<file path="config.mk">
export PLATFORM = asap7
export DESIGN_NAME = alu_issue_unit
export DESIGN_NICKNAME = d
export VERILOG_FILES = /design/src/rtl/alu_issue_unit.sv
export SDC_FILE = /design/constraint.sdc
export NUM_CORES = 1
export LEC_CHECK = 0
export BUFFER_PORTS_ARGS = -buffer_cell BUFx2_ASAP7_75t_R
export CORE_ASPECT_RATIO = 0.9
export CORE_MARGIN = 0.5
export CORE_UTILIZATION = 55
export CORNER = TC
export CTS_CLUSTER_SIZE = 25
export DETAILED_ROUTE_END_ITERATION = 12
export GPL_ROUTABILITY_DRIVEN = 0
export PLACE_DENSITY = 0.94
export RECOVER_POWER = 50
export SLEW_MARGIN = 20
export SYNTH_ARGS = -nofsm -noshare
export SYNTH_HDL_FRONTEND = slang
export SYNTH_SLANG_ARGS = --single-unit
</file>
<file path="constraint.sdc">
# times in ps, capacitances in fF
create_clock -name clk -period 2320 [get_ports clk]
set_input_delay 580 -clock clk [delete_from_list [all_inputs] [get_ports clk]]
set_output_delay 580 -clock clk [all_outputs]
set_load 0.5 [all_outputs]
</file>
<file path="src/rtl/alu_issue_unit.sv">
// Execute-stage sequencer: decodes one instruction slice, drives the combinational ALU, returns a registered response.
// Optional SLT/SLTI support is enabled by defining ALU_SLT_EN.
module alu_issue_unit #(
    parameter int XLEN   = 64,
    parameter int CTRL_W = 4
) (
    input  logic              clk,
    input  logic              reset,
    input  logic              in_valid,
    output logic              in_ready,
    input  logic [6:0]        opcode,
    input  logic [2:0]        funct3,
    input  logic              funct7_b5,
    input  logic [XLEN-1:0]   rs1_val,
    input  logic [XLEN-1:0]   rs2_val,
    input  logic [XLEN-1:0]   imm,
    output logic [XLEN-1:0]   alu_a,
    output logic [XLEN-1:0]   alu_b,
    output logic [CTRL_W-1:0] alu_ctrl,
    input  logic [XLEN-1:0]   alu_result,
    input  logic              alu_zero,
    output logic              out_valid,
    input  logic              out_ready,
    output logic [XLEN-1:0]   out_result,
    output logic              out_branch,
    output logic              out_taken,
    output logic              out_illegal
);

    localparam logic [6:0] OP_R  = 7'b0110011;
    localparam logic [6:0] OP_I  = 7'b0010011;
    localparam logic [6:0] OP_LD = 7'b0000011;
    localparam logic [6:0] OP_ST = 7'b0100011;
    localparam logic [6:0] OP_BR = 7'b1100011;

    localparam logic [CTRL_W-1:0] CTRL_AND = CTRL_W'(4'b0000);
    localparam logic [CTRL_W-1:0] CTRL_OR  = CTRL_W'(4'b0001);
    localparam logic [CTRL_W-1:0] CTRL_ADD = CTRL_W'(4'b0010);
    localparam logic [CTRL_W-1:0] CTRL_SUB = CTRL_W'(4'b0110);

    typedef enum logic [1:0] {IDLE, ISSUE, RESP} state_t;

    state_t            state;
    state_t            state_next;
    logic [CTRL_W-1:0] dec_ctrl;
    logic              dec_use_imm;
    logic              dec_illegal;
    logic              dec_branch;
    logic              dec_bne;
    logic              is_branch;
    logic              is_bne;
    logic [XLEN-1:0]   capture;

`ifdef ALU_SLT_EN
    logic dec_slt;
    logic is_slt;
    logic ovf;
    logic lt;
`endif

    always_comb begin
        dec_ctrl    = CTRL_ADD;
        dec_use_imm = 1'b0;
        dec_illegal = 1'b0;
        dec_branch  = 1'b0;
        dec_bne     = 1'b0;
`ifdef ALU_SLT_EN
        dec_slt     = 1'b0;
`endif
        case (opcode)
            OP_R, OP_I: begin
                dec_use_imm = (opcode == OP_I);
                case (funct3)
                    3'b000: dec_ctrl = (opcode == OP_R && funct7_b5) ? CTRL_SUB : CTRL_ADD;
                    3'b111: dec_ctrl = CTRL_AND;
                    3'b110: dec_ctrl = CTRL_OR;
`ifdef ALU_SLT_EN
                    3'b010: begin
                        dec_ctrl = CTRL_SUB;
                        dec_slt  = 1'b1;
                    end
`else
                    3'b010: dec_illegal = 1'b1;
`endif
                    default: dec_illegal = 1'b1;
                endcase
            end
            OP_LD, OP_ST: dec_use_imm = 1'b1;
            OP_BR: begin
                dec_ctrl   = CTRL_SUB;
                dec_branch = 1'b1;
                case (funct3)
                    3'b000:  dec_bne     = 1'b0;
                    3'b001:  dec_bne     = 1'b1;
                    default: dec_illegal = 1'b1;
                endcase
            end
            default: dec_illegal = 1'b1;
        endcase
    end

    assign in_ready  = (state == IDLE);
    assign out_valid = (state == RESP);

    always_ff @(posedge clk or posedge reset) begin
        if (reset) state <= IDLE;
        else       state <= state_next;
    end

    // Illegal encodings skip ISSUE entirely and respond one cycle earlier.
    always_comb begin
        state_next = state;
        case (state)
            IDLE:    if (in_valid) state_next = dec_illegal ? RESP : ISSUE;
            ISSUE:   state_next = RESP;
            RESP:    if (out_ready) state_next = IDLE;
            default: state_next = IDLE;
        endcase
    end

`ifdef ALU_SLT_EN
    // Signed less-than from the subtraction: sign of the difference corrected by signed overflow.
    assign ovf     = (alu_a[XLEN-1] != alu_b[XLEN-1]) && (alu_result[XLEN-1] != alu_a[XLEN-1]);
    assign lt      = alu_result[XLEN-1] ^ ovf;
    assign capture = is_slt ? {{(XLEN-1){1'b0}}, lt} : alu_result;
`else
    assign capture = alu_result;
`endif

    always_ff @(posedge clk or posedge reset) begin
        if (reset) begin
            alu_a       <= '0;
            alu_b       <= '0;
            alu_ctrl    <= CTRL_ADD;
            out_result  <= '0;
            out_branch  <= 1'b0;
            out_taken   <= 1'b0;
            out_illegal <= 1'b0;
            is_branch   <= 1'b0;
            is_bne      <= 1'b0;
`ifdef ALU_SLT_EN
            is_slt      <= 1'b0;
`endif
        end else begin
            case (state)
                IDLE: begin
                    if (in_valid) begin
                        if (dec_illegal) begin
                            out_result  <= '0;
                            out_branch  <= 1'b0;
                            out_taken   <= 1'b0;
                            out_illegal <= 1'b1;
                        end else begin
                            alu_a       <= rs1_val;
                            alu_b       <= dec_use_imm ? imm : rs2_val;
                            alu_ctrl    <= dec_ctrl;
                            is_branch   <= dec_branch;
                            is_bne      <= dec_bne;
                            out_illegal <= 1'b0;
`ifdef ALU_SLT_EN
                            is_slt      <= dec_slt;
`endif
                        end
                    end
                end
                ISSUE: begin
                    out_result <= capture;
                    out_branch <= is_branch;
                    out_taken  <= is_branch & (is_bne ^ alu_zero);
                end
                default: ;
            endcase
        end
    end

endmodule

</file>
---- Word level (Yosys, flattened, before mapping) ----
Index checks and enable logic that the tools add are counted.
Widths: inputs -> output; s select.
cells by class
  mux-type cells .......................... 23
  bitwise logic cells ..................... 3
  equality and inequality tests ........... 13
  multipliers ............................. 0
  shift-type cells ........................ 0
  $add $sub $neg .......................... 0
  divide/modulo/power cells ............... 0
  reductions and logical operators ........ 12
  $lt $le $gt $ge ......................... 0
operators with widths
  cell                number
  $mux 64             3
  $pmux 64 s2         1
  $eq 7x6->1 const B  2
  $pmux 3 s3          1
  $mux 1              8
  $eq 7x2->1 const B  1
  $eq 7x5->1 const B  1
  $eq 7x7->1 const B  1
  $eq 3x3->1 const B  2
  $mux 2              3
  $pmux 1 s2          3
  $pmux 2 s3          1
  $pmux 3 s2          1
  $reduce_and 3->1    2
  $reduce_or 2->1     3
  $ne 2x1->1 const B  2
  $reduce_and 2->1    2
  $eq 3x1->1 const B  1
  $logic_not 3->1     1
  $mux 3              1
  $pmux 1 s3          1
  $reduce_or 3->1     1
  $eq 2x1->1 const B  1
  $eq 2x2->1 const B  1
  7 further kinds     7
word-level totals
  memories kept ........................... 0
  word-level logic and storage cells ...... 61
  ROM bits ................................ 0
  input port bits ......................... 272
  bits in registers ....................... 203
  output and inout bits ................... 201
  bits in latches ......................... 0
  memory bits (writable) .................. 0

---- Logic depth before layout (Yosys ltp) ----
Gate-level depths: netlist of run 1.
  depth after elaboration ................. 7
  depth in mapped cells ................... 8
  mapped depth without buffers ............ 5

---- Least setup slack after synthesis of run 1 ----
Ideal clock, no wire load.
  path kind ............................... input port to flip-flop
  start ................................... input opcode[3]
  end ..................................... register out_branch
  setup time .............................. 20.8 ps
  arrival ................................. 771.1 ps
  slack ................................... 1528.1 ps
  required time ........................... 2299.2 ps
  stages on the path ...................... 7
  path through ............................ OR2x6 -> OR3x1 -> NOR2x2 -> OA31x2 -> BUFx6f -> BUFx6f -> AO32x2
on the way
  word-level cells in the longest chain between the ends .. 5
RTL lines
  what                                      RTL line  source
  from (decl)                               11        input logic [6:0] opcode,
  $eq 7x2->1, or another cell as far along  70        case (opcode)
  $reduce_or 2->1                           70
  $pmux 1 s3 (*)                            70
  $ne 2x1->1 (no line) (*)                  -
  $reduce_and 3->1 (no line) (*)            -
  to (signal assigned)                      168       out_branch <= is_branch;
  to (decl)                                 25        output logic out_branch,
Every way passes the cells marked *; elsewhere a longest branch is shown, timed or not.
A chain may end at the register's enable or synchronous reset.

==> results of run 1 <==
[per-stage QoR]
| step | util (%) | total power, mW | worst slack [ps] | cells | area (um^2) |
|---|---|---|---|---|---|
| floorplan | - | 0.171 | 973 | 1265 | 165 |
| global placement | 69.4 | 0.200 | 1365 | 1770 | 196 |
| detailed placement | 69.4 | 0.202 | 1366 | 1770 | 196 |
| CTS | 71.7 | 0.287 | 1461 | 1812 | 202 |
| global route | 72.7 | 0.297 | 1199 | 1819 | 205 |
| finish | 72.7 | 0.289 | 1229 | 1819 | 205 |
[cell usage in the layout, fill, tap and decap left out, types with 7 or more instances in the layout]
cell type / synthesis / layout
BUFx2: 66 / 483
DFFASRHQNx1: 202 / 202
INVx1: 271 / 271
BUFx24: 0 / 7
BUFx8: 0 / 26
AO31x2: 65 / 65
AO21x1: 67 / 67
AO32x2: 16 / 16
AND4x1: 68 / 68
AO32x1: 50 / 50
OA21x2: 66 / 66
TIEHIx1: 1 / 202
AND2x2: 68 / 68
AOI21x1: 67 / 67
[state kept, by name, indices dropped and copies added, names as in the netlist]
signal and flops:
alu_a 64, alu_b 64, out_result 64, alu_ctrl 3
state 2, is_bne 1, is_branch 1, out_branch 1
out_illegal 1, out_taken 1
[per-layer routing]
metal,vias to the layer above,share of wire [%],track usage (%)
M1,4567,-,-
M2,6574,29,30.7
M3,1278,50,30.4
M4,292,16,5.71
M5,0,5.0,3.54
M6,0,0,0
M7,-,0,0
[worst register-to-register path: cells and delay by family (launching register included)]
family / cells / stage delay, ps
buffers and inverters: 4 / 224
flip-flops: 1 / 91
AO/OA/AOI/OAI: 2 / 95
AND/OR/NAND/NOR: 1 / 43
[how the worst max path moves through the flow]
| stage | from | to | slack [ps] | depth (start not counted) |
|---|---|---|---|---|
| floorplan | reset | alu_ctrl[1] | 973 | 1 |
| global placement | opcode[3] | alu_b[59] | 1365 | 7 |
| detailed placement | opcode[3] | alu_b[59] | 1366 | 7 |
| CTS | opcode[3] | alu_b[59] | 1461 | 7 |
| global route | reset | alu_ctrl[1] | 1199 | 3 |
| finish | reset | alu_ctrl[1] | 1229 | 3 |
[logic make-up (layout without fill, tap and decap cells)]
| family | count (synthesis) | count (layout) | share of synthesized area (%) |
|---|---|---|---|
| AOI/OAI and AO/OA | 334 | 334 | 28.1 |
| xor gates and xnor gates | 1 | 1 | 0.102 |
| buffers and inverters | 365 | 801 | 13.0 |
| DFF | 202 | 202 | 48.9 |
| other | 2 | 203 | 0.0559 |
| and+or+nand+nor | 160 | 160 | 9.86 |
[synthesized netlist by cell type (3+ instances only)]
master,count,area [um^2]
NOR2x1,3,0.262
AND4x1,68,6.94
BUFx3,5,0.437
BUFx6f,9,1.31
AO21x1,67,5.86
OA21x2,66,6.74
BUFx4f,12,1.40
AO32x2,16,2.10
BUFx2,66,4.81
INVx1,271,11.9
DFFASRHQNx1,202,76.6
AND2x2,68,5.95
AND3x1,4,0.350
AOI21x1,67,7.81
NAND2x1,4,0.350
AO31x2,65,15.2
AO32x1,50,5.83
[area by class of cell]
| class | count | area, um^2 |
|---|---|---|
| tap | 118 | 3.44 |
| clock buffer | 42 | 6.33 |
| fill | 1183 | 77.1 |
| inverter | 271 | 11.9 |
| multi-input combinational | 495 | 59.5 |
| tie | 203 | 8.88 |
| sequential | 202 | 76.6 |
| timing repair buffer | 488 | 38.4 |
[power by group through the flow]
stage               Sequential (mW)  Combinational, mW  Clock (mW)
CTS                           0.113             0.0871      0.0867
global route                  0.114             0.0924      0.0899
finish                        0.114             0.0888      0.0863
floorplan                     0.114             0.0563           0
detailed placement            0.115             0.0866           0
global placement              0.115             0.0852           0
==> flow_summary_export.csv, run 1 <==
group,metric,value,unit
status,run_status,"finished with violations",
status,violations,"capacitance limit, slew limit",
drt,m2_length,1130,um
clocking,post_cts_resized,0,
worst_setup_path,timing.rr.start,"state[1]",
timing,hold_ws,57.2,ps
worst_hold_path,hold_start,"is_branch",
drt,wl_per_cell,2.17,um
finish,area_delta_synth_final,30.9,%
worst_setup_path,worst-path-buf-inv,3,
yosys,synth-seq-cells,202,
worst_setup_path,rrSetupSlack,1856,ps
grt,track_usage,14.3,%
finish,drive_gt1_share,44.2,%
timing,finClkSkew,7.12,ps
worst_setup_path,critPathArrivalTime,1152,ps
worst_setup_path,critical-path-top-delay-family,"buffers and inverters",
pwr,pwr-share-comb,30.8,%
floorplan,start_util,55.5,%
finish,fin_nets,1957,
drt,routed-wl-m4,649,um
yosys,yosysWarnings,1,
floorplan,die_h,17.0,um
worst_setup_path,r2r_cells,7,
worst_setup_path,cp.required,2382,ps
pwr,p_sw_share,29.1,%
floorplan,core,282,um^2
clocking,postCtsSetupBuffers,0,
flow_run,drv_cap,1,
grt,grt_pass1_wl,5900,um
timing,tightest_slew,814,ps
worst_hold_path,hp-class,"reg2reg",
placed_design,dp_hpwl,2860,um
timing,setup_viol,0,
worst_setup_path,crit_top_cell,"BUFx2",
yosys,syn_inst,1064,
drt,wl_m3,1980,um
grt,grt_pass1_vias,12000,
clocking,clockBufferDepth,3,
drt,wl,3960,um
yosys,ys_types,33,
yosys,synthArstFlopShare,100,%
yosys,syn_area,157,um^2
timing,fmax,0.917,GHz
worst_setup_path,critPathSlowestCell,"INVx1",
finish,diodes,0,
grt,grt_start_max_net_pins,136,
yosys,yosysSeqAreaShare,48.9,%
worst_setup_path,critPathMaxStageDelay,306,ps
drt,firstDrtPassIters,4,
drt,drtIter0Drc,452,
grt,overflow,0,
yosys,syn_avg_cell_area,0.147,um^2
pwr,pwr_density_cell,1410,nW/um^2
pwr,switchingPower,84.0,uW
timing,slew_headroom,-154,%
pwr,ir_drop,0.000535,V
clocking,numCtsBuffers,24,
yosys,ys.flop_type,"DFFASRHQNx1",
pwr,clockPowerShare,29.9,%
pwr,seqPwrFrac,39.4,%
timing,tns,0,ps
clocking,cts_tree,"done",
placed_design,port_buffers,471,
worst_setup_path,timing.rr.end,"alu_b[5]",
drt,drcViolationCount,0,
clocking,path_clk_slew,15,ps
floorplan,io_pins,473,
worst_hold_path,whs_path_depth,1,
worst_setup_path,crit_fanout,92,
timing,period_share,47.0,%
drt,viasPerCell,6.99,
timing,rsz0062_at_grt,"false",
clocking,cts-htree-levels,1,
floorplan,die_area,320,um^2
pwr,p_leak,149,nW
clocking,hold_buffers,0,
worst_setup_path,worst_setup_path_end_kind,"asynchronous set/reset pin",
timing,final-hold-violation-count,0,
worst_hold_path,hold_end,"is_branch",
pwr,intPower,205,uW
clocking,clk_latency,95,ps
drt,dr_total_vias,12700,
timing,finalMaxSlewViolations,130,
floorplan,die_w,18.8,um
drt,ant_nets,0,
clocking,clock-sinks,202,
worst_setup_path,crit_path_cell_trace,"BUFx2, INVx1, BUFx2",
timing,fin_crit,1091,ps
worst_setup_path,worstSetupPathType,"in2async",
floorplan,core.rowCount,59,
worst_setup_path,cp-start-kind,"input port",
clocking,clockRootBuffer,"BUFx4",
(Power assumes the default switching activity.)
==> run 2: changes to the inputs <==
--- a/config.mk
+++ b/config.mk
@@ -8,12 +8,12 @@
 export BUFFER_PORTS_ARGS = -buffer_cell BUFx2_ASAP7_75t_R
 export CORE_ASPECT_RATIO = 0.9
 export CORE_MARGIN = 0.5
-export CORE_UTILIZATION = 55
+export CORE_UTILIZATION = 46
 export CORNER = TC
 export CTS_CLUSTER_SIZE = 25
 export DETAILED_ROUTE_END_ITERATION = 12
 export GPL_ROUTABILITY_DRIVEN = 0
-export PLACE_DENSITY = 0.94
+export PLACE_DENSITY = 0.85
 export RECOVER_POWER = 50
 export SLEW_MARGIN = 20
 export SYNTH_ARGS = -nofsm -noshare
==> constraint.sdc (replaced) <==
# times in ps, capacitances in fF
create_clock -name clk -period 934 [get_ports clk]
set_input_delay 233.5 -clock clk [delete_from_list [all_inputs] [get_ports clk]]
set_output_delay 233.5 -clock clk [all_outputs]
set_load 0.5 [all_outputs]
==> run 2 against run 1 <==
Effect of this change: the flow still finishes with violations (capacitance limit, slew limit); via count shrank 2.7%; register-to-register slack lost 1400 ps; critical path depth stayed put; clock power up 140%; die area increased by 18%; global-route usage fell by 2.6 points; cell count grew 0.27%; worst setup slack worse by 910 ps; clock skew shrank 0.24 ps; critical endpoint unchanged; largest power group unchanged.
==> flow_summary_export.csv, run 2 (same netlist as run 1, synthesis figures left out) <==
group,metric,value,unit
clocking,clockRootBuffer,"BUFx4",
finish,final_cell_mix,"BUFx2 (480), INVx1 (271), DFFASRHQNx1 (202), TIEHIx1 (202)",
floorplan,die_area,378,um^2
worst_setup_path,cp-start-kind,"input port",
worst_hold_path,hp-class,"reg2reg",
pwr,p_leak,142,nW
pwr,finalPower,709,uW
clocking,path_clk_slew,15,ps
drt,wl,3770,um
worst_setup_path,crit_fanout,114,
clocking,clock-sinks,202,
worst_setup_path,cp.required,964,ps
drt,m2_length,1210,um
pwr,ir_drop,0.00125,V
drt,wl_m3,1770,um
finish,drive_gt1_share,44.1,%
drt,wl_per_cell,2.07,um
pwr,pwr_density_cell,3490,nW/um^2
placed_design,port_buffers,471,
worst_setup_path,crit_path_cell_trace,"BUFx2, INVx1, BUFx2",
floorplan,core,335,um^2
timing,final-hold-violation-count,0,
timing,tightest_slew,491,ps
clocking,cts-htree-levels,1,
finish,largestRegisters,"alu_a x64, alu_b x64, out_result x64",
worst_setup_path,r2r_cells,5,
worst_setup_path,critPathArrivalTime,645,ps
floorplan,start_util,46.8,%
clocking,cts_tree,"done",
finish,area_delta_synth_final,29.5,%
timing,fin_crit,615,ps
worst_hold_path,hold_start,"alu_a[49]",
timing,setup_viol,0,
drt,routed-wl-m4,580,um
placed_design,dp_hpwl,2780,um
flow_run,drv_cap,1,
timing,finClkSkew,6.88,ps
timing,rsz0062_at_grt,"false",
status,violations,"capacitance limit, slew limit",
grt,track_usage,11.7,%
status,run_status,"finished with violations",
worst_setup_path,timing.rr.end,"alu_b[60]",
drt,firstDrtPassIters,3,
drt,drtIter0Drc,266,
worst_setup_path,crit_path_end,"alu_ctrl[1]",
grt,grt_pass1_wl,5790,um
grt,grt_start_max_net_pins,136,
grt,overflow,0,
clocking,postCtsSetupBuffers,0,
drt,drcViolationCount,0,
timing,fmax,1.63,GHz
clocking,clk_latency,96,ps
floorplan,core.rowCount,64,
timing,period_share,65.8,%
floorplan,die_w,20.5,um
worst_setup_path,critPathSlowestCell,"BUFx2",
clocking,hold_buffers,0,
worst_setup_path,critPathMaxStageDelay,244,ps
worst_setup_path,timing.rr.start,"state[1]",
timing,slew_headroom,-53.4,%
clocking,clockBufferDepth,3,
drt,dr_total_vias,12400,
floorplan,io_pins,473,
worst_setup_path,critPathLaunch,"reset",
worst_setup_path,crit_top_cell,"BUFx2",
clocking,numCtsBuffers,25,
drt,ant_nets,0,
drt,viasPerCell,6.78,
worst_setup_path,rrSetupSlack,478,ps
timing,tns,0,ps
grt,grt_pass1_vias,11700,
finish,diodes,0,
finish,fin_nets,1955,
timing,finalMaxSlewViolations,184,
clocking,post_cts_resized,0,
floorplan,die_h,18.5,um
finish,final_common_cell,"BUFx2",
worst_setup_path,worstSetupPathType,"in2async",
worst_setup_path,worst_setup_path_end_kind,"asynchronous set/reset pin",
## run 2: area by class of cell
cell class / instances / area, um^2
Tap cell: 128 / 3.73
Tie cell: 203 / 8.88
Clock buffer: 38 / 6.01
Multi-Input combinational cell: 495 / 59.6
Clock inverter: 2 / 0.146
Sequential cell: 202 / 76.6
Fill cell: 1627 / 132
Inverter: 271 / 11.9
Timing Repair Buffer: 485 / 36.0
## run 2: metal layers
layer,GRT usage [%],vias up,share of wire [%]
M7,0,-,0
M6,0,0,0
M5,3.78,0,5.8
M4,4.30,283,15
M3,23.0,1059,47
M2,26.6,6463,32
M1,-,4560,-
## run 2: metrics by stage
step	setup slack, ps	hold slack [ps]	std cells	instance area [um^2]	utilization [%]
finish	319	58.0	1824	203	60.6
global route	287	58.8	1824	203	60.6
CTS	368	57.9	1822	203	60.5
detailed placement	341	58.1	1782	196	58.6
global placement	350	57.7	1782	196	58.6
floorplan	316	56.2	1265	165	-
## run 2: worst max-delay path: cells and delay by family
kind | cells | cell delay [ps]
buffers and inverters | 3 | 381
## run 2: how the worst min path moves through the flow
stage	to	depth (start not counted)
after floorplan	alu_a[18]	1
after global placement	alu_a[27]	1
after detailed placement	alu_a[8]	1
after CTS	alu_a[49]	1
after global routing	alu_a[49]	1
final	alu_a[49]	1
## run 2: report_power, final
part | total (mW) | switching [mW] | internal, mW | leakage [nW]
Combinational | 0.217 | 0.0955 | 0.121 | 99.2
Sequential | 0.282 | 0.0221 | 0.260 | 34.3
Clock | 0.210 | 0.0883 | 0.122 | 8.22
